Note: the PDK is modified. The flow below ran on IHP SG13G2 with a modified .lib file, in which the cells' delays, pin capacitances and power were randomly rescaled. The results are therefore not those of the original IHP SG13G2. The other PDK files (.lef, .gds, wire RC) are unchanged.

--- src/rtl/sim_sram_pkg.sv ---
// Shared types and constants for the simulation SRAM burst reader.
package sim_sram_pkg;

    typedef enum logic [1:0] {
        IDLE,
        READ,
        DRAIN,
        FIN
    } sram_rd_state_e;

    localparam int unsigned SRAM_WORD_BYTES = 4;
    localparam int unsigned SRAM_RD_LATENCY = 1;

endpackage

--- src/rtl/sim_sram_rd_fifo.sv ---
// Two-entry return-data FIFO between the SRAM read port and the output stream.
module sim_sram_rd_fifo #(
    parameter int DATA_W = 32
) (
    input  logic              clk,
    input  logic              rst,
    input  logic              i_push,
    input  logic [DATA_W-1:0] i_push_data,
    input  logic              i_pop,
    output logic [DATA_W-1:0] o_head,
    output logic [1:0]        o_count
);

    logic [DATA_W-1:0] r_mem [2];
    logic              r_wr_ptr;
    logic              r_rd_ptr;
    logic [1:0]        r_count;

    always_ff @(posedge clk or posedge rst) begin
        if (rst) begin
            for (int unsigned i = 0; i < 2; i++) begin
                r_mem[i] <= '0;
            end
            r_wr_ptr <= 1'b0;
            r_rd_ptr <= 1'b0;
            r_count  <= '0;
        end else begin
            if (i_push) begin
                r_mem[r_wr_ptr] <= i_push_data;
                r_wr_ptr        <= ~r_wr_ptr;
            end
            if (i_pop) begin
                r_rd_ptr <= ~r_rd_ptr;
            end
            case ({i_push, i_pop})
                2'b10:   r_count <= r_count + 2'd1;
                2'b01:   r_count <= r_count - 2'd1;
                default: r_count <= r_count;
            endcase
        end
    end

    assign o_head  = r_mem[r_rd_ptr];
    assign o_count = r_count;

endmodule

--- src/rtl/sim_sram_burst_reader.sv ---
// Reads a burst of consecutive words from the simulation SRAM starting at
// start_addr and returns them on a valid/ready stream.
module sim_sram_burst_reader
    import sim_sram_pkg::*;
#(
    parameter int DATA_W = 32,
    parameter int ADDR_W = 32,
    parameter int LEN_W  = 8
) (
    input  logic              clk,
    input  logic              rst,
    input  logic              start,
    input  logic [ADDR_W-1:0] start_addr,
    input  logic [LEN_W-1:0]  len,
    output logic              busy,
    output logic              done,
    output logic              sram_req,
    output logic [ADDR_W-1:0] sram_addr,
    input  logic [DATA_W-1:0] sram_rdata,
    output logic              out_valid,
    input  logic              out_ready,
    output logic [DATA_W-1:0] out_data,
    output logic              out_last
);

    localparam logic [ADDR_W-1:0] WORD_STEP = ADDR_W'(SRAM_WORD_BYTES);

    sram_rd_state_e    r_state;
    logic [ADDR_W-1:0] r_addr;
    logic [ADDR_W-1:0] r_sram_addr;
    logic [LEN_W-1:0]  r_issue_cnt;
    logic [LEN_W-1:0]  r_out_cnt;
    logic              r_sram_req;
    logic              r_inflight;

    logic [ADDR_W-1:0] w_start_word;
    logic [DATA_W-1:0] w_head;
    logic [1:0]        w_count;
    logic [2:0]        w_pending;
    logic              w_out_valid;
    logic              w_out_last;
    logic              w_hs;
    logic              w_push;
    logic              w_pop;
    logic              w_issue;

    assign w_start_word = start_addr & ~(WORD_STEP - ADDR_W'(1));

    // Returning data bypasses an empty FIFO so a word is visible the cycle it
    // arrives; if it is not accepted that cycle it is pushed and held there.
    assign w_out_valid = (w_count != 2'd0) || r_inflight;
    assign w_hs        = w_out_valid && out_ready;
    assign w_pop       = w_hs && (w_count != 2'd0);
    assign w_push      = r_inflight && !(w_hs && (w_count == 2'd0));
    assign w_out_last  = w_out_valid && (r_out_cnt == LEN_W'(1));

    // Credit counts FIFO words plus both read-pipeline stages, less the word
    // leaving this cycle, so at most two words are ever owed to the FIFO.
    assign w_pending = 3'(w_count) + 3'(r_inflight) + 3'(r_sram_req);
    assign w_issue   = (r_state == READ) && (r_issue_cnt != '0)
                       && (w_pending < (3'd2 + 3'(w_hs)));

    sim_sram_rd_fifo #(
        .DATA_W (DATA_W)
    ) u_fifo (
        .clk         (clk),
        .rst         (rst),
        .i_push      (w_push),
        .i_push_data (sram_rdata),
        .i_pop       (w_pop),
        .o_head      (w_head),
        .o_count     (w_count)
    );

    // The first read goes out on the start edge, so r_issue_cnt holds the
    // reads still to issue after it (len - 1).
    always_ff @(posedge clk or posedge rst) begin
        if (rst) begin
            r_state     <= IDLE;
            r_addr      <= '0;
            r_sram_addr <= '0;
            r_issue_cnt <= '0;
            r_out_cnt   <= '0;
            r_sram_req  <= 1'b0;
            r_inflight  <= 1'b0;
        end else begin
            r_sram_req <= 1'b0;
            r_inflight <= r_sram_req;
            if (w_hs) begin
                r_out_cnt <= r_out_cnt - LEN_W'(1);
            end
            case (r_state)
                IDLE: begin
                    if (start) begin
                        if (len == '0) begin
                            r_state <= FIN;
                        end else begin
                            r_state     <= READ;
                            r_sram_req  <= 1'b1;
                            r_sram_addr <= w_start_word;
                            r_addr      <= w_start_word + WORD_STEP;
                            r_issue_cnt <= len - LEN_W'(1);
                            r_out_cnt   <= len;
                        end
                    end
                end
                READ: begin
                    if (r_issue_cnt == '0) begin
                        r_state <= DRAIN;
                    end else if (w_issue) begin
                        r_sram_req  <= 1'b1;
                        r_sram_addr <= r_addr;
                        r_addr      <= r_addr + WORD_STEP;
                        r_issue_cnt <= r_issue_cnt - LEN_W'(1);
                    end
                end
                DRAIN: begin
                    if (w_hs && w_out_last) begin
                        r_state <= FIN;
                    end
                end
                FIN: begin
                    r_state <= IDLE;
                end
                default: begin
                    r_state <= IDLE;
                end
            endcase
        end
    end

    assign busy      = (r_state != IDLE);
    assign done      = (r_state == FIN);
    assign sram_req  = r_sram_req;
    assign sram_addr = r_sram_addr;
    assign out_valid = w_out_valid;
    assign out_last  = w_out_last;
    assign out_data  = (w_count != 2'd0) ? w_head :
                       (r_inflight ? sram_rdata : '0);

endmodule

--- config.mk ---
export PLATFORM = ihp-sg13g2
export DESIGN_NAME = sim_sram_burst_reader
export DESIGN_NICKNAME = d
export VERILOG_FILES = /design/src/rtl/sim_sram_pkg.sv /design/src/rtl/sim_sram_rd_fifo.sv /design/src/rtl/sim_sram_burst_reader.sv
export SDC_FILE = /design/constraint.sdc
export NUM_CORES = 1
export LEC_CHECK = 0
export BUFFER_PORTS_ARGS = -buffer_cell sg13g2_buf_2
export CORE_AREA = 18 18 186 189
export DETAILED_ROUTE_END_ITERATION = 6
export DIE_AREA = 0 0 204 207
export LIB_FILES = /design/modified/sg13g2_stdcell_typ_1p20V_25C.lib
export PLACE_DENSITY = 0.81
export SYNTH_ARGS = -nofsm -noshare
export SYNTH_HDL_FRONTEND = slang
export SYNTH_HIERARCHICAL = 1
export SYNTH_SLANG_ARGS = --single-unit
--- constraint.sdc ---
create_clock -name clk -period 1.8 [get_ports clk]
set_input_delay 0.09 -clock clk [delete_from_list [all_inputs] [get_ports clk]]
set_output_delay 0.09 -clock clk [all_outputs]
set_load 0.01 [all_outputs]
--- ihp-sg13g2_excerpts/config.mk ---
# From ihp-sg13g2/config.mk (excerpt)
# A value set with ?= is a default, which the design's own settings replace.
export DONT_USE_CELLS += \
sg13g2_lgcp_1 \
sg13g2_sighold \
sg13g2_slgcp_1 \
sg13g2_dfrbp_2
export CORE_MARGIN ?= 17.5
export PLACE_DENSITY ?= 0.65
export MIN_ROUTING_LAYER    ?= Metal2
export MAX_ROUTING_LAYER    ?= Metal5
--- ihp-sg13g2_excerpts/tech.lef ---
# From ihp-sg13g2/lef/sg13g2_tech.lef (excerpt)
LAYER Metal1
  TYPE ROUTING ;
  DIRECTION HORIZONTAL ;
  PITCH 0.42 ;
  WIDTH 0.16 ;
END Metal1
LAYER Metal2
  TYPE ROUTING ;
  DIRECTION VERTICAL ;
  PITCH 0.48 ;
  WIDTH 0.20 ;
END Metal2
LAYER Metal3
  TYPE ROUTING ;
  DIRECTION HORIZONTAL ;
  PITCH 0.42 ;
  WIDTH 0.20 ;
END Metal3
LAYER Metal4
  TYPE ROUTING ;
  DIRECTION VERTICAL ;
  PITCH 0.48 ;
  WIDTH 0.20 ;
END Metal4
LAYER Metal5
  TYPE ROUTING ;
  DIRECTION HORIZONTAL ;
  PITCH 0.42 ;
  WIDTH 0.20 ;
END Metal5
# From ihp-sg13g2/lef/sg13g2_stdcell.lef (excerpt)
SITE CoreSite
  CLASS CORE ;
  SIZE 0.48 BY 3.78 ;
END CoreSite
--- ihp-sg13g2_excerpts/setRC.tcl ---
# From ihp-sg13g2/setRC.tcl (excerpt)
# kohm/um and pF/um, for estimates until the routed wires are extracted.
set_layer_rc -layer Metal2 -resistance 2.53519E-03 -capacitance 1.69121E-04
set_layer_rc -layer Metal3 -resistance 1.54329E-03 -capacitance 1.82832E-04
set_layer_rc -layer Metal4 -resistance 6.31424E-04 -capacitance 1.66454E-04
set_layer_rc -layer Metal5 -resistance 6.84051E-04 -capacitance 8.57431E-05
set_wire_rc -signal -resistance 2.07259E-03 -capacitance 1.73072E-04
set_wire_rc -clock -resistance 2.48603E-03 -capacitance 1.44812E-04
--- ihp-sg13g2_excerpts/modified/cells.lib ---
/* modified .lib: these are not the original PDK's values */
/* An excerpt, not the whole library; the values are the modified ones that the flow read. Cells:
   for some kinds of gate, the type with the most instances after synthesis (run 1). It also covers
   part of the worst setup path after synthesis (run 1). Delay tables are given for some arcs of
   that path, cut to the rows and columns near its slews and loads. Of an arc's conditions, only
   those that set its delay on the path are kept. Further tables are examples, with their first few
   index points only. Everything else is left out. */
/* /design/modified/sg13g2_stdcell_typ_1p20V_25C.lib (modified) */
library (sg13g2_stdcell_typ_1p20V_25C) {
  delay_model : table_lookup;
  capacitive_load_unit (1,pf);
  leakage_power_unit : "1pW";
  time_unit : "1ns";
  voltage_unit : "1V";
  nom_voltage : 1.2;
  power_lut_template (POWER_7x7ds1) {
    variable_1 : input_transition_time;
    variable_2 : total_output_net_capacitance;
  }
  lu_table_template (TIMING_DELAY_7x7ds1) {
    variable_1 : input_net_transition;
    variable_2 : total_output_net_capacitance;
  }
  power_lut_template (passive_POWER_7x1ds1) {
    variable_1 : input_transition_time;
  }
  cell (sg13g2_a21oi_1) {
    area : 9.072;
    cell_leakage_power : 58.3833;
    pin (Y) {
      direction : "output";
      function : "!((A1*A2)+B1)";
    }
    pin (A1) {
      direction : "input";
      capacitance : 0.00379754;
      rise_capacitance : 0.00376226;
      fall_capacitance : 0.00383282;
    }
    pin (A2) {
      direction : "input";
      capacitance : 0.00384236;
      rise_capacitance : 0.00390073;
      fall_capacitance : 0.00378398;
    }
    pin (B1) {
      direction : "input";
      capacitance : 0.00362665;
      rise_capacitance : 0.00371549;
      fall_capacitance : 0.00353782;
    }
  }
  cell (sg13g2_a22oi_1) {
    area : 10.8486;
    pin (Y) {
      direction : "output";
      function : "!((A1*A2)+(B1*B2))";
      timing () {
        related_pin : "B1";
        timing_sense : negative_unate;
        timing_type : combinational;
        when : "(A1 * !A2)";
        cell_rise (TIMING_DELAY_7x7ds1) {
          index_1 ("0.0186, 0.0966");
          index_2 ("0.001, 0.0234, 0.039");
          values ( \
            "0.055872, 0.185499, 0.273896", \
            "0.0858417, 0.220722, 0.309393" \
          );
        }
      }
    }
    pin (A1) {
      direction : "input";
      capacitance : 0.00391055;
      rise_capacitance : 0.00388152;
      fall_capacitance : 0.00393958;
    }
    pin (A2) {
      direction : "input";
      capacitance : 0.00390057;
      rise_capacitance : 0.0039653;
      fall_capacitance : 0.00383586;
    }
    pin (B1) {
      direction : "input";
      capacitance : 0.00382772;
      rise_capacitance : 0.00400056;
      fall_capacitance : 0.00365488;
    }
    pin (B2) {
      direction : "input";
      capacitance : 0.00379939;
      rise_capacitance : 0.00387928;
      fall_capacitance : 0.00371952;
    }
  }
  cell (sg13g2_and2_1) {
    area : 9.072;
    cell_leakage_power : 50.9157;
    pin (X) {
      direction : "output";
      function : "(A*B)";
      timing () {
        related_pin : "A";
        timing_sense : positive_unate;
        timing_type : combinational;
        cell_rise (TIMING_DELAY_7x7ds1) {
          index_1 ("0.0186, 0.0966, 0.174");
          index_2 ("0.001, 0.0234, 0.039");
          values ( \
            "0.0503861, 0.102662, 0.135877", \
            "0.0748503, 0.127866, 0.161023", \
            "0.0909044, 0.144548, 0.177876" \
          );
        }
      }
    }
    pin (A) {
      direction : "input";
      capacitance : 0.00233916;
      rise_capacitance : 0.00234082;
      fall_capacitance : 0.00233748;
    }
    pin (B) {
      direction : "input";
      capacitance : 0.00233323;
      rise_capacitance : 0.00238234;
      fall_capacitance : 0.00228412;
    }
  }
  cell (sg13g2_buf_1) {
    area : 7.2576;
    cell_leakage_power : 68.3965;
    pin (X) {
      direction : "output";
      function : "A";
    }
    pin (A) {
      direction : "input";
      capacitance : 0.00205968;
      rise_capacitance : 0.00208638;
      fall_capacitance : 0.00203299;
    }
  }
  cell (sg13g2_buf_4) {
    area : 14.5152;
    pin (X) {
      direction : "output";
      function : "A";
      timing () {
        related_pin : "A";
        timing_sense : positive_unate;
        timing_type : combinational;
        cell_fall (TIMING_DELAY_7x7ds1) {
          index_1 ("0.0186, 0.0966");
          index_2 ("0.001, 0.0936");
          values ( \
            "0.0324712, 0.0658559", \
            "0.0519195, 0.0858286" \
          );
        }
      }
    }
    pin (A) {
      direction : "input";
      capacitance : 0.00336896;
      rise_capacitance : 0.00351187;
      fall_capacitance : 0.00322605;
    }
  }
  cell (sg13g2_dfrbpq_1) {
    area : 48.9888;
    cell_leakage_power : 265.468;
    pin (Q) {
      direction : "output";
      function : "IQ";
      timing () {
        related_pin : "CLK";
        timing_sense : non_unate;
        timing_type : rising_edge;
        cell_rise (TIMING_DELAY_7x7ds1) {
          index_1 ("0.0186, 0.0966");
          index_2 ("0.001, 0.0234");
          values ( \
            "0.114108, 0.161736", \
            "0.141535, 0.189582" \
          );
        }
      }
    }
    pin (CLK) {
      direction : "input";
      capacitance : 0.0026035;
      rise_capacitance : 0.00279119;
      fall_capacitance : 0.00238453;
      internal_power () {
        rise_power (passive_POWER_7x1ds1) {
          index_1 ("0.0186, 0.0966");
          values ( \
            "0.012041, 0.0116199" \
          );
        }
      }
    }
    pin (D) {
      direction : "input";
      capacitance : 0.00133444;
      rise_capacitance : 0.00132496;
      fall_capacitance : 0.00134394;
    }
    pin (RESET_B) {
      direction : "input";
      capacitance : 0.00478146;
      rise_capacitance : 0.00479079;
      fall_capacitance : 0.00477368;
    }
    ff (IQ,IQN) {
      clear : "RESET_B'";
      clocked_on : "CLK";
      next_state : "D";
    }
  }
  cell (sg13g2_inv_1) {
    area : 5.4432;
    cell_leakage_power : 32.1316;
    pin (Y) {
      direction : "output";
      function : "!(A)";
      timing () {
        related_pin : "A";
        timing_sense : negative_unate;
        timing_type : combinational;
        cell_rise (TIMING_DELAY_7x7ds1) {
          index_1 ("0.0186, 0.0966, 0.174");
          index_2 ("0.001, 0.0234, 0.039");
          values ( \
            "0.0193308, 0.0798031, 0.120449", \
            "0.0374434, 0.119736, 0.162001", \
            "0.0464917, 0.151368, 0.198563" \
          );
        }
      }
    }
    pin (A) {
      direction : "input";
      capacitance : 0.00263805;
      rise_capacitance : 0.00268566;
      fall_capacitance : 0.00259045;
    }
  }
  cell (sg13g2_mux2_1) {
    area : 18.144;
    cell_leakage_power : 98.5356;
    pin (X) {
      direction : "output";
      function : "(!S*A0)+(S*A1)";
      timing () {
        related_pin : "S";
        timing_sense : negative_unate;
        timing_type : combinational;
        when : "(A0 * !A1)";
        cell_fall (TIMING_DELAY_7x7ds1) {
          index_1 ("0.0186, 0.0966, 0.174");
          index_2 ("0.001, 0.0234");
          values ( \
            "0.0900946, 0.133045", \
            "0.111795, 0.154698", \
            "0.125623, 0.168449" \
          );
        }
      }
      internal_power () {
        related_pin : "S";
        rise_power (POWER_7x7ds1) {
          index_1 ("0.0186, 0.0966");
          index_2 ("0.001, 0.0234");
          values ( \
            "0.0103475, 0.0107814", \
            "0.0102434, 0.0106553" \
          );
        }
      }
    }
    pin (A0) {
      direction : "input";
      capacitance : 0.00244688;
      rise_capacitance : 0.00248425;
      fall_capacitance : 0.00240951;
    }
    pin (A1) {
      direction : "input";
      capacitance : 0.00253846;
      rise_capacitance : 0.00257567;
      fall_capacitance : 0.00250124;
    }
    pin (S) {
      direction : "input";
      capacitance : 0.00444427;
      rise_capacitance : 0.004485;
      fall_capacitance : 0.00440355;
    }
  }
  cell (sg13g2_nand2_1) {
    area : 7.2576;
    cell_leakage_power : 35.7481;
    pin (Y) {
      direction : "output";
      function : "!(A*B)";
    }
    pin (A) {
      direction : "input";
      capacitance : 0.00297251;
      rise_capacitance : 0.00301547;
      fall_capacitance : 0.00292955;
    }
    pin (B) {
      direction : "input";
      capacitance : 0.00306746;
      rise_capacitance : 0.00318891;
      fall_capacitance : 0.00294601;
    }
  }
  cell (sg13g2_nand3_1) {
    area : 9.072;
    pin (Y) {
      direction : "output";
      function : "!(A*B*C)";
      timing () {
        related_pin : "C";
        timing_sense : negative_unate;
        timing_type : combinational;
        cell_fall (TIMING_DELAY_7x7ds1) {
          index_1 ("0.0186, 0.0966");
          index_2 ("0.001, 0.0234");
          values ( \
            "0.0314331, 0.105882", \
            "0.0455911, 0.12307" \
          );
        }
      }
    }
    pin (A) {
      direction : "input";
      capacitance : 0.00296616;
      rise_capacitance : 0.00300321;
      fall_capacitance : 0.00292911;
    }
    pin (B) {
      direction : "input";
      capacitance : 0.00309977;
      rise_capacitance : 0.00320836;
      fall_capacitance : 0.00299119;
    }
    pin (C) {
      direction : "input";
      capacitance : 0.00306855;
      rise_capacitance : 0.00319326;
      fall_capacitance : 0.00294383;
    }
  }
  cell (sg13g2_nor2_1) {
    area : 7.2576;
    cell_leakage_power : 36.4863;
    pin (Y) {
      direction : "output";
      function : "!(A+B)";
    }
    pin (A) {
      direction : "input";
      capacitance : 0.00307109;
      rise_capacitance : 0.0030423;
      fall_capacitance : 0.00309987;
    }
    pin (B) {
      direction : "input";
      capacitance : 0.00294825;
      rise_capacitance : 0.0030227;
      fall_capacitance : 0.00287379;
    }
  }
  cell (sg13g2_nor2b_2) {
    area : 12.7008;
    pin (Y) {
      direction : "output";
      function : "!(A+!B_N)";
      timing () {
        related_pin : "B_N";
        timing_sense : positive_unate;
        timing_type : combinational;
        cell_rise (TIMING_DELAY_7x7ds1) {
          index_1 ("0.0186, 0.0966");
          index_2 ("0.001, 0.0468");
          values ( \
            "0.0542045, 0.147648", \
            "0.080443, 0.173968" \
          );
        }
      }
    }
    pin (A) {
      direction : "input";
      capacitance : 0.00572837;
      rise_capacitance : 0.00588626;
      fall_capacitance : 0.00557048;
    }
    pin (B_N) {
      direction : "input";
      capacitance : 0.00270727;
      rise_capacitance : 0.00275227;
      fall_capacitance : 0.00266228;
    }
  }
  cell (sg13g2_o21ai_1) {
    area : 9.072;
    cell_leakage_power : 53.1888;
    pin (Y) {
      direction : "output";
      function : "!((A1+A2)*B1)";
      timing () {
        related_pin : "A1";
        timing_sense : negative_unate;
        timing_type : combinational;
        cell_rise (TIMING_DELAY_7x7ds1) {
          index_1 ("0.0186, 0.0966");
          index_2 ("0.001, 0.0234");
          values ( \
            "0.043447, 0.145358", \
            "0.0619764, 0.166421" \
          );
        }
      }
      internal_power () {
        related_pin : "B1";
        rise_power (POWER_7x7ds1) {
          index_1 ("0.0186, 0.0966");
          index_2 ("0.001, 0.0234, 0.039");
          values ( \
            "0.00193328, 0.00251954, 0.00251084", \
            "0.0017582, 0.0022501, 0.00229459" \
          );
        }
      }
    }
    pin (A1) {
      direction : "input";
      capacitance : 0.00428187;
      rise_capacitance : 0.00439951;
      fall_capacitance : 0.00416423;
    }
    pin (A2) {
      direction : "input";
      capacitance : 0.00424256;
      rise_capacitance : 0.00447998;
      fall_capacitance : 0.00400515;
    }
    pin (B1) {
      direction : "input";
      capacitance : 0.00407623;
      rise_capacitance : 0.00419052;
      fall_capacitance : 0.00396194;
    }
  }
  cell (sg13g2_or2_1) {
    area : 9.072;
    cell_leakage_power : 54.0006;
    pin (X) {
      direction : "output";
      function : "(A+B)";
      timing () {
        related_pin : "A";
        timing_sense : positive_unate;
        timing_type : combinational;
        cell_rise (TIMING_DELAY_7x7ds1) {
          index_1 ("0.0186, 0.0966, 0.174");
          index_2 ("0.001, 0.0234");
          values ( \
            "0.030438, 0.0660641", \
            "0.0505064, 0.0864151", \
            "0.0634484, 0.0998266" \
          );
        }
      }
    }
    pin (A) {
      direction : "input";
      capacitance : 0.00249344;
      rise_capacitance : 0.00248389;
      fall_capacitance : 0.00250297;
    }
    pin (B) {
      direction : "input";
      capacitance : 0.00232009;
      rise_capacitance : 0.00237245;
      fall_capacitance : 0.00226772;
    }
  }
  cell (sg13g2_tielo) {
    area : 7.2576;
    cell_leakage_power : 43.9645;
    pin (L_LO) {
      direction : "output";
      function : "0";
    }
  }
  cell (sg13g2_xnor2_1) {
    area : 14.5152;
    cell_leakage_power : 132.442;
    pin (Y) {
      direction : "output";
      function : "!(A^B)";
      timing () {
        related_pin : "A";
        timing_sense : non_unate;
        timing_type : combinational;
        cell_rise (TIMING_DELAY_7x7ds1) {
          index_1 ("0.0186, 0.0966, 0.174");
          index_2 ("0.001, 0.0234");
          values ( \
            "0.0516763, 0.177094", \
            "0.0778409, 0.207654", \
            "0.0940948, 0.234049" \
          );
        }
      }
    }
    pin (A) {
      direction : "input";
      capacitance : 0.00567801;
      rise_capacitance : 0.00571153;
      fall_capacitance : 0.00564449;
    }
    pin (B) {
      direction : "input";
      capacitance : 0.00513919;
      rise_capacitance : 0.00516071;
      fall_capacitance : 0.00511768;
    }
  }
}
The following results are with the modified .lib, not the original.
== Yosys cells after proc, flatten, opt, wreduce, memory -nomap -nowiden ==
Cells that the tools add are included.

* Equal/unequal tests: 12
* Bitwise operators: 4
* Mux-type cells: 38
* Reduce and logical (&&, ||, !) cells: 22
* $lt $le $gt $ge: 4
* $add $sub $neg: 10

{| class="wikitable"
|+ Operator list
! operator !! count
|-
| 2-to-1 mux 32 bit || 14
|-
| one-hot mux 32 bit (2 select lines) || 2
|-
| adder 32 x 3 -> 32 bit (second input constant) || 2
|-
| bitwise mux 64 bit || 1
|-
| 2-to-1 mux 8 bit || 8
|-
| demux 32 bit (select 1 bit) || 1
|-
| subtractor 8 x 1 -> 8 bit (second input constant) || 3
|-
| logical NOT 8 bit || 2
|-
| one-hot mux 8 bit (2 select lines) || 1
|-
| != test 2 bit (second input constant) || 5
|-
| logical AND 1 bit || 9
|-
| == test 8 x 1 -> 1 bit (second input constant) || 1
|-
| 2-to-1 mux 2 bit || 4
|-
| one-hot mux 2 bit (4 select lines) || 1
|-
| nonzero test 2 bit || 4
|-
| nonzero test 8 bit || 1
|-
| == test 2 bit (second input constant) || 3
|-
| AND reduction 5 bit || 1
|-
| == test 2 x 1 -> 1 bit (second input constant) || 2
|-
| greater-or-equal comparator 2 bit (second input constant) || 2
|-
| logical NOT 2 bit || 2
|-
| 2-to-1 mux 1 bit || 4
|-
| inverter 1 -> 2 bit || 2
|-
| one-hot mux 2 bit (2 select lines) || 1
|-
| other kinds (13) || 14
|}

* Bits in registers: 152
* Input port bits: 76

== Longest topological paths before layout ==
Gate-level depths: netlist (run 1).

* Depth after elaboration: 9
* Depth in mapped cells: 13
* Gate-level depth less buffers: 9

== Cells and area by module ==
Netlist (run 1), hierarchy kept.

{| class="wikitable"
|+ Modules (own cells, without submodules)
! module !! cells each !! instances !! seq. area each (sq um) !! area an instance (sq um)
|-
| sim_sram_burst_reader || 788 || 1 || 3919.1 || 10658.8
|-
| sim_sram_rd_fifo || 187 || 1 || 3331.2 || 5336.1
|}

== Least setup slack after synthesis (run 1) ==
Ideal clock, no wire load.

* Path kind: reg2reg
* Start point: reg r_state[0]
* End point: reg r_addr[21]
* Cell stages (with the launch flop): 10
* Required time: 1.708 ns
* Setup slack: 0.789 ns
* Setup time: 0.092 ns
* Arrival: 0.918 ns
* Path buffers: 2
* Path through: dfrbpq_1 > buf_8 > nor2b_2 > mux2_1 > a21o_1 > buf_4 > nor3_2 > a21o_1 > nand3_1 > a22oi_1

* Cells in the longest elaborated chain, start to end: 5
* Elaborated cells on any way between the ends: 11
* Classes of those cells: 5 x eq/ne; 1 x mux; 5 x reduce/logical

{| class="wikitable"
|+ Ends and longest elaborated chain
! item !! line !! RTL
|-
| start, declared || sim_sram_burst_reader.sv:28 || <nowiki>sram_rd_state_e r_state;</nowiki>
|-
| start signal, assigned || sim_sram_burst_reader.sv:79 || <nowiki>r_state <= IDLE;</nowiki>
|-
| start signal, assigned || sim_sram_burst_reader.sv:96 || <nowiki>r_state <= FIN;</nowiki>
|-
| start signal, assigned || sim_sram_burst_reader.sv:98 || <nowiki>r_state <= READ;</nowiki>
|-
| == test 2 x 1 -> 1 bit || sim_sram_burst_reader.sv:60, sim_sram_burst_reader.sv:92 ||
|-
| logical AND 1 bit || sim_sram_burst_reader.sv:60 || <nowiki>assign w_issue = (r_state == READ) && (r_issue_cnt != '0)</nowiki>
|-
| logical AND 1 bit || sim_sram_burst_reader.sv:61 || <nowiki>&& (w_pending < (3'd2 + 3'(w_hs)));</nowiki>
|-
| != test 2 bit (no source line) || n/a ||
|-
| AND reduction 5 bit (no source line) || n/a ||
|-
| end signal, assigned || sim_sram_burst_reader.sv:101 || <nowiki>r_addr <= w_start_word + WORD_STEP;</nowiki>
|-
| end signal, assigned || sim_sram_burst_reader.sv:113 || <nowiki>r_addr <= r_addr + WORD_STEP;</nowiki>
|-
| end, declared || sim_sram_burst_reader.sv:29 || <nowiki>logic [ADDR_W-1:0] r_addr;</nowiki>
|}

Parallel ways exist; a longest one is shown, timed or not.
A chain may end at the register's enable or synchronous reset.

== Worst setup path after layout (run 1) ==
* Start point: reg r_state[1]
* End point: reg r_addr[29]

Same word-level chain as after synthesis.

== The excerpt's cells in the synthesized netlist (run 1) ==
{| class="wikitable"
|+ Instances and area
! cell !! count !! total area (sq um)
|-
| dfrbpq_1 || 148 || 7250.3
|-
| mux2_1 || 147 || 2667.2
|-
| o21ai_1 || 111 || 1007.0
|-
| nor2_1 || 71 || 515.3
|-
| inv_1 || 64 || 348.4
|-
| a21oi_1 || 63 || 571.5
|-
| nand2_1 || 63 || 457.2
|-
| nand3_1 || 57 || 517.1
|-
| buf_1 || 50 || 362.9
|-
| and2_1 || 24 || 217.7
|-
| a22oi_1 || 22 || 238.7
|-
| xnor2_1 || 10 || 145.2
|-
| buf_4 || 8 || 116.1
|-
| or2_1 || 6 || 54.4
|-
| nor2b_2 || 1 || 12.7
|-
| tielo || 1 || 7.3
|-
| types not in the excerpt (21) || 129 || 1506.0
|-
| all cells || 975 || 15994.9
|}

== Cell delays on the worst setup path before layout (run 1) ==
Ideal clock, no wire load.

* Path kind: reg2reg
* Launch clock arrival: 0.0000 ns

{| class="wikitable"
|+ Arcs
! cell !! arc !! edge in and out !! slew at the input (ns) !! fanout !! load (pF) !! arc delay (ns) !! output arrival (ns)
|-
| dfrbpq_1 || CLK to Q || rise to rise || 0.0000 || 1 || 0.0079 || 0.1223 || 0.1223
|-
| buf_8 || A to X || rise to rise || 0.0319 || 6 || 0.0183 || 0.0359 || 0.1582
|-
| nor2b_2 || B_N to Y || rise to rise || 0.0121 || 5 || 0.0189 || 0.0886 || 0.2468
|-
| mux2_1 || S to X || rise to fall || 0.0658 || 4 || 0.0187 || 0.1372 || 0.3840
|-
| a21o_1 || B1 to X || fall to fall || 0.0516 || 1 || 0.0032 || 0.1081 || 0.4921
|-
| buf_4 || A to X || fall to fall || 0.0282 || 5 || 0.0206 || 0.0419 || 0.5340
|-
| nor3_2 || B to Y || fall to rise || 0.0161 || 9 || 0.0310 || 0.1364 || 0.6705
|-
| a21o_1 || A2 to X || rise to rise || 0.1575 || 1 || 0.0032 || 0.1411 || 0.8116
|-
| nand3_1 || C to Y || rise to fall || 0.0309 || 1 || 0.0036 || 0.0426 || 0.8542
|-
| a22oi_1 || B1 to Y || fall to rise || 0.0351 || 1 || 0.0013 || 0.0641 || 0.9183
|}

* Arrival: 0.9183 ns
* Required time: 1.7077 ns
* Setup slack: 0.7894 ns

The following results are with the modified .lib, not the original.
==> results.json, run 1 <==
{
  "rsz0062_at_grt": "no",
  "internal_power_mw": 15.35,
  "dieArea_sq_um": 42230,
  "yosysUniqueCellTypes": 37,
  "leakagePower_nw": 503.1,
  "grtUsageTotal_pct": 10.10,
  "cp-start-kind": "flop",
  "cts_tree": "done",
  "criticalPathCategory": "flop to flop",
  "setup_violations": 0,
  "slew_headroom_pct": 88.12,
  "hpwlAfterDp_mm": 23.74,
  "area_delta_synth_final_pct": 18.30,
  "fin_crit_ns": 1.332,
  "drv_slew": 0,
  "synth_area_leaders": "dfrbpq_1, mux2_1, o21ai_1, a21oi_1, nand3_1",
  "p_per_area_nw_per_um2": 1073,
  "cts-htree-levels": 5,
  "worst_slew_pin_slew_ns": 0.2978,
  "pwr-share-seq_pct": 39.8,
  "wl_metal3_mm": 13.49,
  "p_sw_mw": 4.942,
  "cts.sinks": 148,
  "drt-initial-drc-count": 471,
  "portBuffers": 140,
  "tns_ns": 0,
  "overflow": 0,
  "fin_nets": 1268,
  "final.period_utilization_pct": 73.98,
  "pwr-share-clk_pct": 26.6,
  "critPathArrivalTime_ns": 1.41,
  "vias": 7540,
  "swShare_pct": 24.35,
  "ys_seq_area_share_pct": 45.33,
  "finClkSkew_ns": 0.004274,
  "die_h_um": 207,
  "synth_area_leader_cell": "dfrbpq_1",
  "clockBufferDepth": 3,
  "violations": "fanout limit",
  "worstSetupEndpointType": "flop",
  "die_w_um": 204,
  "io_pins": 145,
  "finalHoldViolations": 0,
  "synth_area_sq_um": 16000,
  "post_drt_via_cell_ratio": 6.273,
  "initial_core_util_pct": 56.13,
  "grt_max_degree": 17,
  "yosys.cell_count.top_type": "dfrbpq_1",
  "ctsResizeCount": 0,
  "grt_pass1_vias": 7767,
  "status": "finished, violations left",
  "ir_drop_mv": 19.42,
  "place.gp.congestion": 0.5286,
  "antenna_found_initial": 0,
  "drive_gt1_share_pct": 16.56,
  "synthCells": 975,
  "crit_fanout": 8,
  "drv_fanout": 1,
  "syn_avg_cell_area_sq_um": 16.41,
  "crit_required_ns": 1.87,
  "detail-route-antenna-nets": 0,
  "root_buffer": "buf_8",
  "yosys_register_bits": 148,
  "grt_pass1_wl_mm": 50.33,
  "taps": 0,
  "clk_latency_ns": 0.17,
  "post-route-util_pct": 66.41,
  "ys_top_cells_by_count": "dfrbpq_1, mux2_1, o21ai_1, nor2_1, inv_1",
  "drv_cap": 0,
  "core-area_sq_um": 28500,
  "clock.fmax_mhz": 751.0,
  "drc": 0,
  "combinationalPowerShare_pct": 33.7,
  "routed_wl_mm": 31.38,
  "path_clk_slew_ns": 0.01,
  "n_antenna_cell": 0,
  "wl_metal4_um": 998,
  "synth_top_area_share_pct": 45.33,
  "highest_layer": "Metal4",
  "cts_inserted_buffers": 49,
  "rows": 45,
  "yosysWarnings": 4,
  "wl_per_cell_um": 26.10,
  "hold_class": "input pin to flop",
  "wirelength_metal2_mm": 16.88,
  "drt-pass1-iter-count": 5,
  "synth-main-ff-cell": "dfrbpq_1"
}
flip-flops by register name (all words and copies together) (netlist names):
name,count
r_state,2
r_addr,30
r_issue_cnt,8
u_fifo/o_count,2
u_fifo/r_rd_ptr,1
u_fifo/r_wr_ptr,1
r_inflight,1
sram_addr,30
r_out_cnt,8
u_fifo/r_mem,64
sram_req,1
per-layer routing:
layer   vias to the layer above  track usage (%)
Metal1                     3935                -
Metal4                        0           0.2368
Metal3                      160            15.27
Metal2                     3445            26.31
Metal5                        -                0
logic make-up (layout without fill, tap and decap cells):
family / count (synthesis) / after routing / synth area share, %
AND/OR/NAND/NOR: 297 / 297 / 16.46
AO/OA/AOI/OAI: 220 / 220 / 13.33
flip-flops: 148 / 148 / 45.33
multiplexers: 147 / 147 / 16.68
buffers and inverters: 146 / 372 / 6.704
XOR/XNOR: 16 / 16 / 1.452
other: 1 / 2 / 0.04537
final timing paths:
check | from | end | slack, ns | depth (start not counted)
worst max-delay path | r_state[1]$_DFFE_PP0P_ | r_addr[29]$_DFFE_PP0P_ | 0.47 | 10
worst min-delay path | len[7] | r_out_cnt[7]$_DFF_PP0_ | 0.04 | 3
worst max register to register | r_state[1]$_DFFE_PP0P_ | r_addr[29]$_DFFE_PP0P_ | 0.47 | 10
worst min register to register | sram_req$_DFF_PP0_ | r_inflight$_DFF_PP0_ | 0.16 | 0
max in group asynchronous | rst | sram_addr[23]$_DFFE_PP0P_ | 1.32 | 5
min in group asynchronous | rst | r_addr[10]$_DFFE_PP0P_ | 0.13 | 2
power groups by stage:
stage	Clock (mW)	Combinational [mW]	Sequential [mW]
floorplan	0	4.92	7.91
global placement	0	6.65	8.00
detailed placement	0	6.78	8.06
CTS	5.42	6.86	8.08
global route	5.57	7.45	8.22
finish	5.39	6.83	8.07
worst max-delay path, stage by stage, from the launching register on:
cell and delay (ns):
dfrbpq_1 0.16, nand2b_1 0.09, buf_1 0.09, buf_1 0.09, buf_1 0.09, mux2_1 0.14, or3_1 0.09, nor4_1 0.22
nand2_1 0.07, a21o_1 0.12, a22oi_1 0.07
placed cells by master, fill, tap and decap left out:
cell type / netlist / final
inv_1: 64 / 76
nor2b_1: 7 / 7
or2_1: 6 / 6
nor4_1: 6 / 6
o21ai_1: 111 / 111
a21o_1: 18 / 18
and2_1: 24 / 24
nand2b_1: 11 / 11
buf_1: 50 / 103
a21oi_2: 2 / 2
nor3_1: 8 / 8
or3_1: 5 / 5
buf_16: 0 / 16
a22oi_1: 22 / 22
mux2_1: 147 / 147
nor4_2: 1 / 1
dlygate4sd3_1: 0 / 3
a221oi_1: 4 / 4
tielo: 1 / 2
nand4_1: 11 / 11
nor2b_2: 1 / 1
and3_1: 3 / 3
nand3_1: 57 / 57
and4_1: 8 / 8
xor2_1: 6 / 6
nor2_2: 2 / 2
dfrbpq_1: 148 / 148
nand2_1: 63 / 63
or4_1: 3 / 3
a21oi_1: 63 / 63
nor2_1: 71 / 71
buf_8: 2 / 33
nand3b_1: 7 / 7
inv_2: 1 / 1
nor3_2: 2 / 2
xnor2_1: 10 / 10
nand2_2: 1 / 1
buf_2: 21 / 140
through the flow:
| stage | hold slack (ns) | cells | power [mW] | setup WS (ns) | instance area, sq um |
|---|---|---|---|---|---|
| after floorplan | 0.1507 | 976 | 12.83 | 0.3877 | 16000 |
| after global placement | 0.1569 | 1138 | 14.65 | 0.5111 | 17300 |
| after detailed placement | 0.1601 | 1138 | 14.84 | 0.4807 | 17300 |
| after CTS | 0.006252 | 1202 | 20.35 | 0.4720 | 18920 |
| after global routing | 0.02466 | 1202 | 21.25 | 0.3228 | 18920 |
| final | 0.03662 | 1202 | 20.30 | 0.4684 | 18920 |
final cells by class:
class,instances,area [sq um]
multi-input cells,680,7666
clock inverters,12,65.32
tie cells,2,14.52
inverters,65,355.6
repair buffers,246,2067
clock buffers,49,1504
fillers,1328,9573
flip-flops and latches,148,7250
repair_timing:
item / 4_1_cts / 5_1_grt
hold buffers: 3 / 0
endpoints found under the hold margin: 3 / 0
setup buffers: 0 / 0
No activity file was read; power rests on OpenSTA's default activity.
==> run 2: changes to the inputs <==
Settings changed: CORE_AREA 18 18 186 189 to 18 18 195 198, DIE_AREA 0 0 204 207 to 0 0 213 216, PLACE_DENSITY 0.81 to 0.77.
Clock period 1.8 ns to 1.2 ns, I/O delays scaled along.
The following results are with the modified .lib, not the original.
==> run 2 against run 1 <==
Compared with the run above:
- the flow still finishes with violations (fanout limit)
- sequential share of layout area down 1.3 points
- highest routed layer is now Metal5
- register-to-register slack worse by 0.40 ns
- via count up 3.8%
- cell count up 4.7%
- first-iteration DRC count down 6.6%
- clock skew about the same
- wire length up 5.9%
- fmax up 18%
- sequential power up 50%
==> results.json, run 2 (same netlist as run 1, synthesis figures left out) <==
{
  "initial_core_util_pct": 50.97,
  "final_cell_mix": "buf_2, dfrbpq_1, mux2_1, buf_1, o21ai_1",
  "vias": 7830,
  "hold_class": "input pin to flop",
  "area_delta_synth_final_pct": 22.43,
  "rows": 47,
  "root_buffer": "buf_8",
  "swShare_pct": 24.39,
  "drv_slew": 0,
  "crit_chain": "nor2b_2, buf_2, buf_2, and4_1, o21ai_1, buf_1, nor4_1, buf_1, nand2_1, a21o_1, a22oi_1",
  "die_h_um": 216,
  "min_delay_worst_endpoint": "u_fifo/r_mem[59]$_DFFE_PP0P_",
  "slew_headroom_pct": 91.06,
  "critPathArrivalTime_ns": 1.21,
  "place.gp.congestion": 0.5274,
  "rsz0062_at_grt": "no",
  "pwr-share-clk_pct": 26.2,
  "combinationalPowerShare_pct": 35.0,
  "use_metal4_pct": 0.4231,
  "hpwlAfterDp_mm": 25.43,
  "clockBufferDepth": 3,
  "critPathSlowestCell": "dfrbpq_1",
  "cp-start-kind": "flop",
  "core-area_sq_um": 31380,
  "p_per_area_nw_per_um2": 1586,
  "post_drt_via_cell_ratio": 6.224,
  "antenna_found_initial": 0,
  "p_sw_mw": 7.575,
  "tns_ns": 0,
  "post-route-util_pct": 62.40,
  "r2r-end": "r_addr[29]$_DFFE_PP0P_",
  "worst_slack_ns": 0.06784,
  "cts-htree-levels": 5,
  "crit_fanout": 7,
  "fin_nets": 1324,
  "largest_register_ffs": 64,
  "place_ws_ns": 0.07721,
  "worstSetupEndpointType": "flop",
  "grt_pass1_vias": 7918,
  "clk_latency_ns": 0.17,
  "io_pins": 145,
  "top_usage_layer": "Metal2",
  "hp-start": "sram_rdata[27]",
  "drc": 0,
  "taps": 0,
  "max_stage_delay_ns": 0.16,
  "grtUsageTotal_pct": 9.508,
  "cts_inserted_buffers": 49,
  "leakagePower_nw": 607.5,
  "routed_wl_mm": 33.24,
  "die_w_um": 213,
  "drv_cap": 0,
  "ir_drop_mv": 19.32,
  "portBuffers": 140,
  "nFillCells": 1577,
  "drt-pass1-iter-count": 4,
  "n_antenna_cell": 0,
  "worstRegToRegCells": 11,
  "r2r_slack_ns": 0.07,
  "grt_util_metal2_pct": 24.11,
  "drv_fanout": 1,
  "clock.fmax_mhz": 883.3,
  "internal_power_mw": 23.48,
  "drive_gt1_share_pct": 17.33,
  "grt_pass1_wl_mm": 52.31,
  "crit_required_ns": 1.27,
  "grt_max_degree": 17,
  "area.sequential_sq_um": 7250,
  "top_register": "u_fifo/r_mem",
  "wl_per_cell_um": 26.42,
  "final.period_utilization_pct": 94.35,
  "use_metal3_pct": 14.49,
  "overflow": 0,
  "status": "finished, violations left",
  "detail-route-antenna-nets": 0,
  "final_common_cell": "buf_2",
  "violations": "fanout limit",
  "criticalPathCategory": "flop to flop",
  "cts_tree": "done",
  "drt-initial-drc-count": 440,
  "dieArea_sq_um": 46010,
  "worst_slew_pin_slew_ns": 0.2242,
  "multi_input_area_sq_um": 7673,
  "pwr-share-seq_pct": 38.9,
  "min_path_cells": 2,
  "cts.sinks": 148,
  "fin_crit_ns": 1.132,
  "setup_violations": 0,
  "finalHoldViolations": 0,
  "r2r-start": "r_state[0]$_DFFE_PP0P_",
  "finClkSkew_ns": 0.004204,
  "path_clk_slew_ns": 0.01
}
-- run 2: changes by cell type in the layout (fill, tap and decap cells not counted), sizes merged --
cell and delta:
buf +37, dlygate4sd3 +19
-- run 2: what timing repair did --
item | in CTS | in global routing
setup buffers | 0 | 6
hold buffers | 17 | 5
hold endpoints to repair | 21 | 6
endpoints found under the setup margin | 0 | 14
resized for setup | 0 | 4
-- run 2: final cells by class --
type | count | area share, %
Clock buffer | 49 | 7.681
Tie cell | 2 | 0.07412
Inverter | 65 | 1.835
Clock inverter | 12 | 0.3335
Timing Repair Buffer | 302 | 13.87
Sequential cell | 148 | 37.02
Multi-Input combinational cell | 680 | 39.18
-- run 2: metal layers --
metal	wire (um)	vias up
Metal1	-	4057
Metal2	17810	3558
Metal3	14110	213
Metal4	1303	2
Metal5	15	-
-- run 2: worst max path at each step --
stage,end,slack (ns),start,cells past startpoint
2_1_floorplan,r_addr[21]$_DFFE_PP0P_,0.19,r_state[0]$_DFFE_PP0P_,9
3_3_place_gp,r_addr[21]$_DFFE_PP0P_,0.11,r_state[0]$_DFFE_PP0P_,11
3_5_place_dp,r_addr[16]$_DFFE_PP0P_,0.08,r_state[0]$_DFFE_PP0P_,9
4_1_cts,r_addr[16]$_DFFE_PP0P_,0.07,r_state[0]$_DFFE_PP0P_,9
5_1_grt,out_data[3],0.003,u_fifo/o_count[0]$_DFFE_PP0P_,8
6_report,r_addr[29]$_DFFE_PP0P_,0.07,r_state[0]$_DFFE_PP0P_,11
-- run 2: power groups by stage --
stage | clock network (mW) | registers (mW) | logic [mW]
after floorplan | 0 | 11.8 | 7.38
after global placement | 0 | 12.0 | 10.5
after detailed placement | 0 | 12.1 | 10.7
after CTS | 8.17 | 12.1 | 10.8
after global routing | 8.41 | 12.3 | 11.8
final | 8.13 | 12.1 | 10.9
-- run 2: critical path, delay by kind of cell (launching register included) --
kind / cells / cell delay, ns
simple gates: 4 / 0.37
compound gates: 3 / 0.26
buf+inv: 4 / 0.25
flops: 1 / 0.16
-- run 2: metrics by stage --
stage	cells	area (sq um)	power, mW	hold WS [ns]
2_1_floorplan	976	16010	19.22	0.1207
3_3_place_gp	1169	17600	22.50	0.1577
3_5_place_dp	1169	17600	22.80	0.1582
4_1_cts	1247	19440	31.10	0.0007558
5_1_grt	1258	19580	32.49	0.002305
6_report	1258	19580	31.06	0.01998
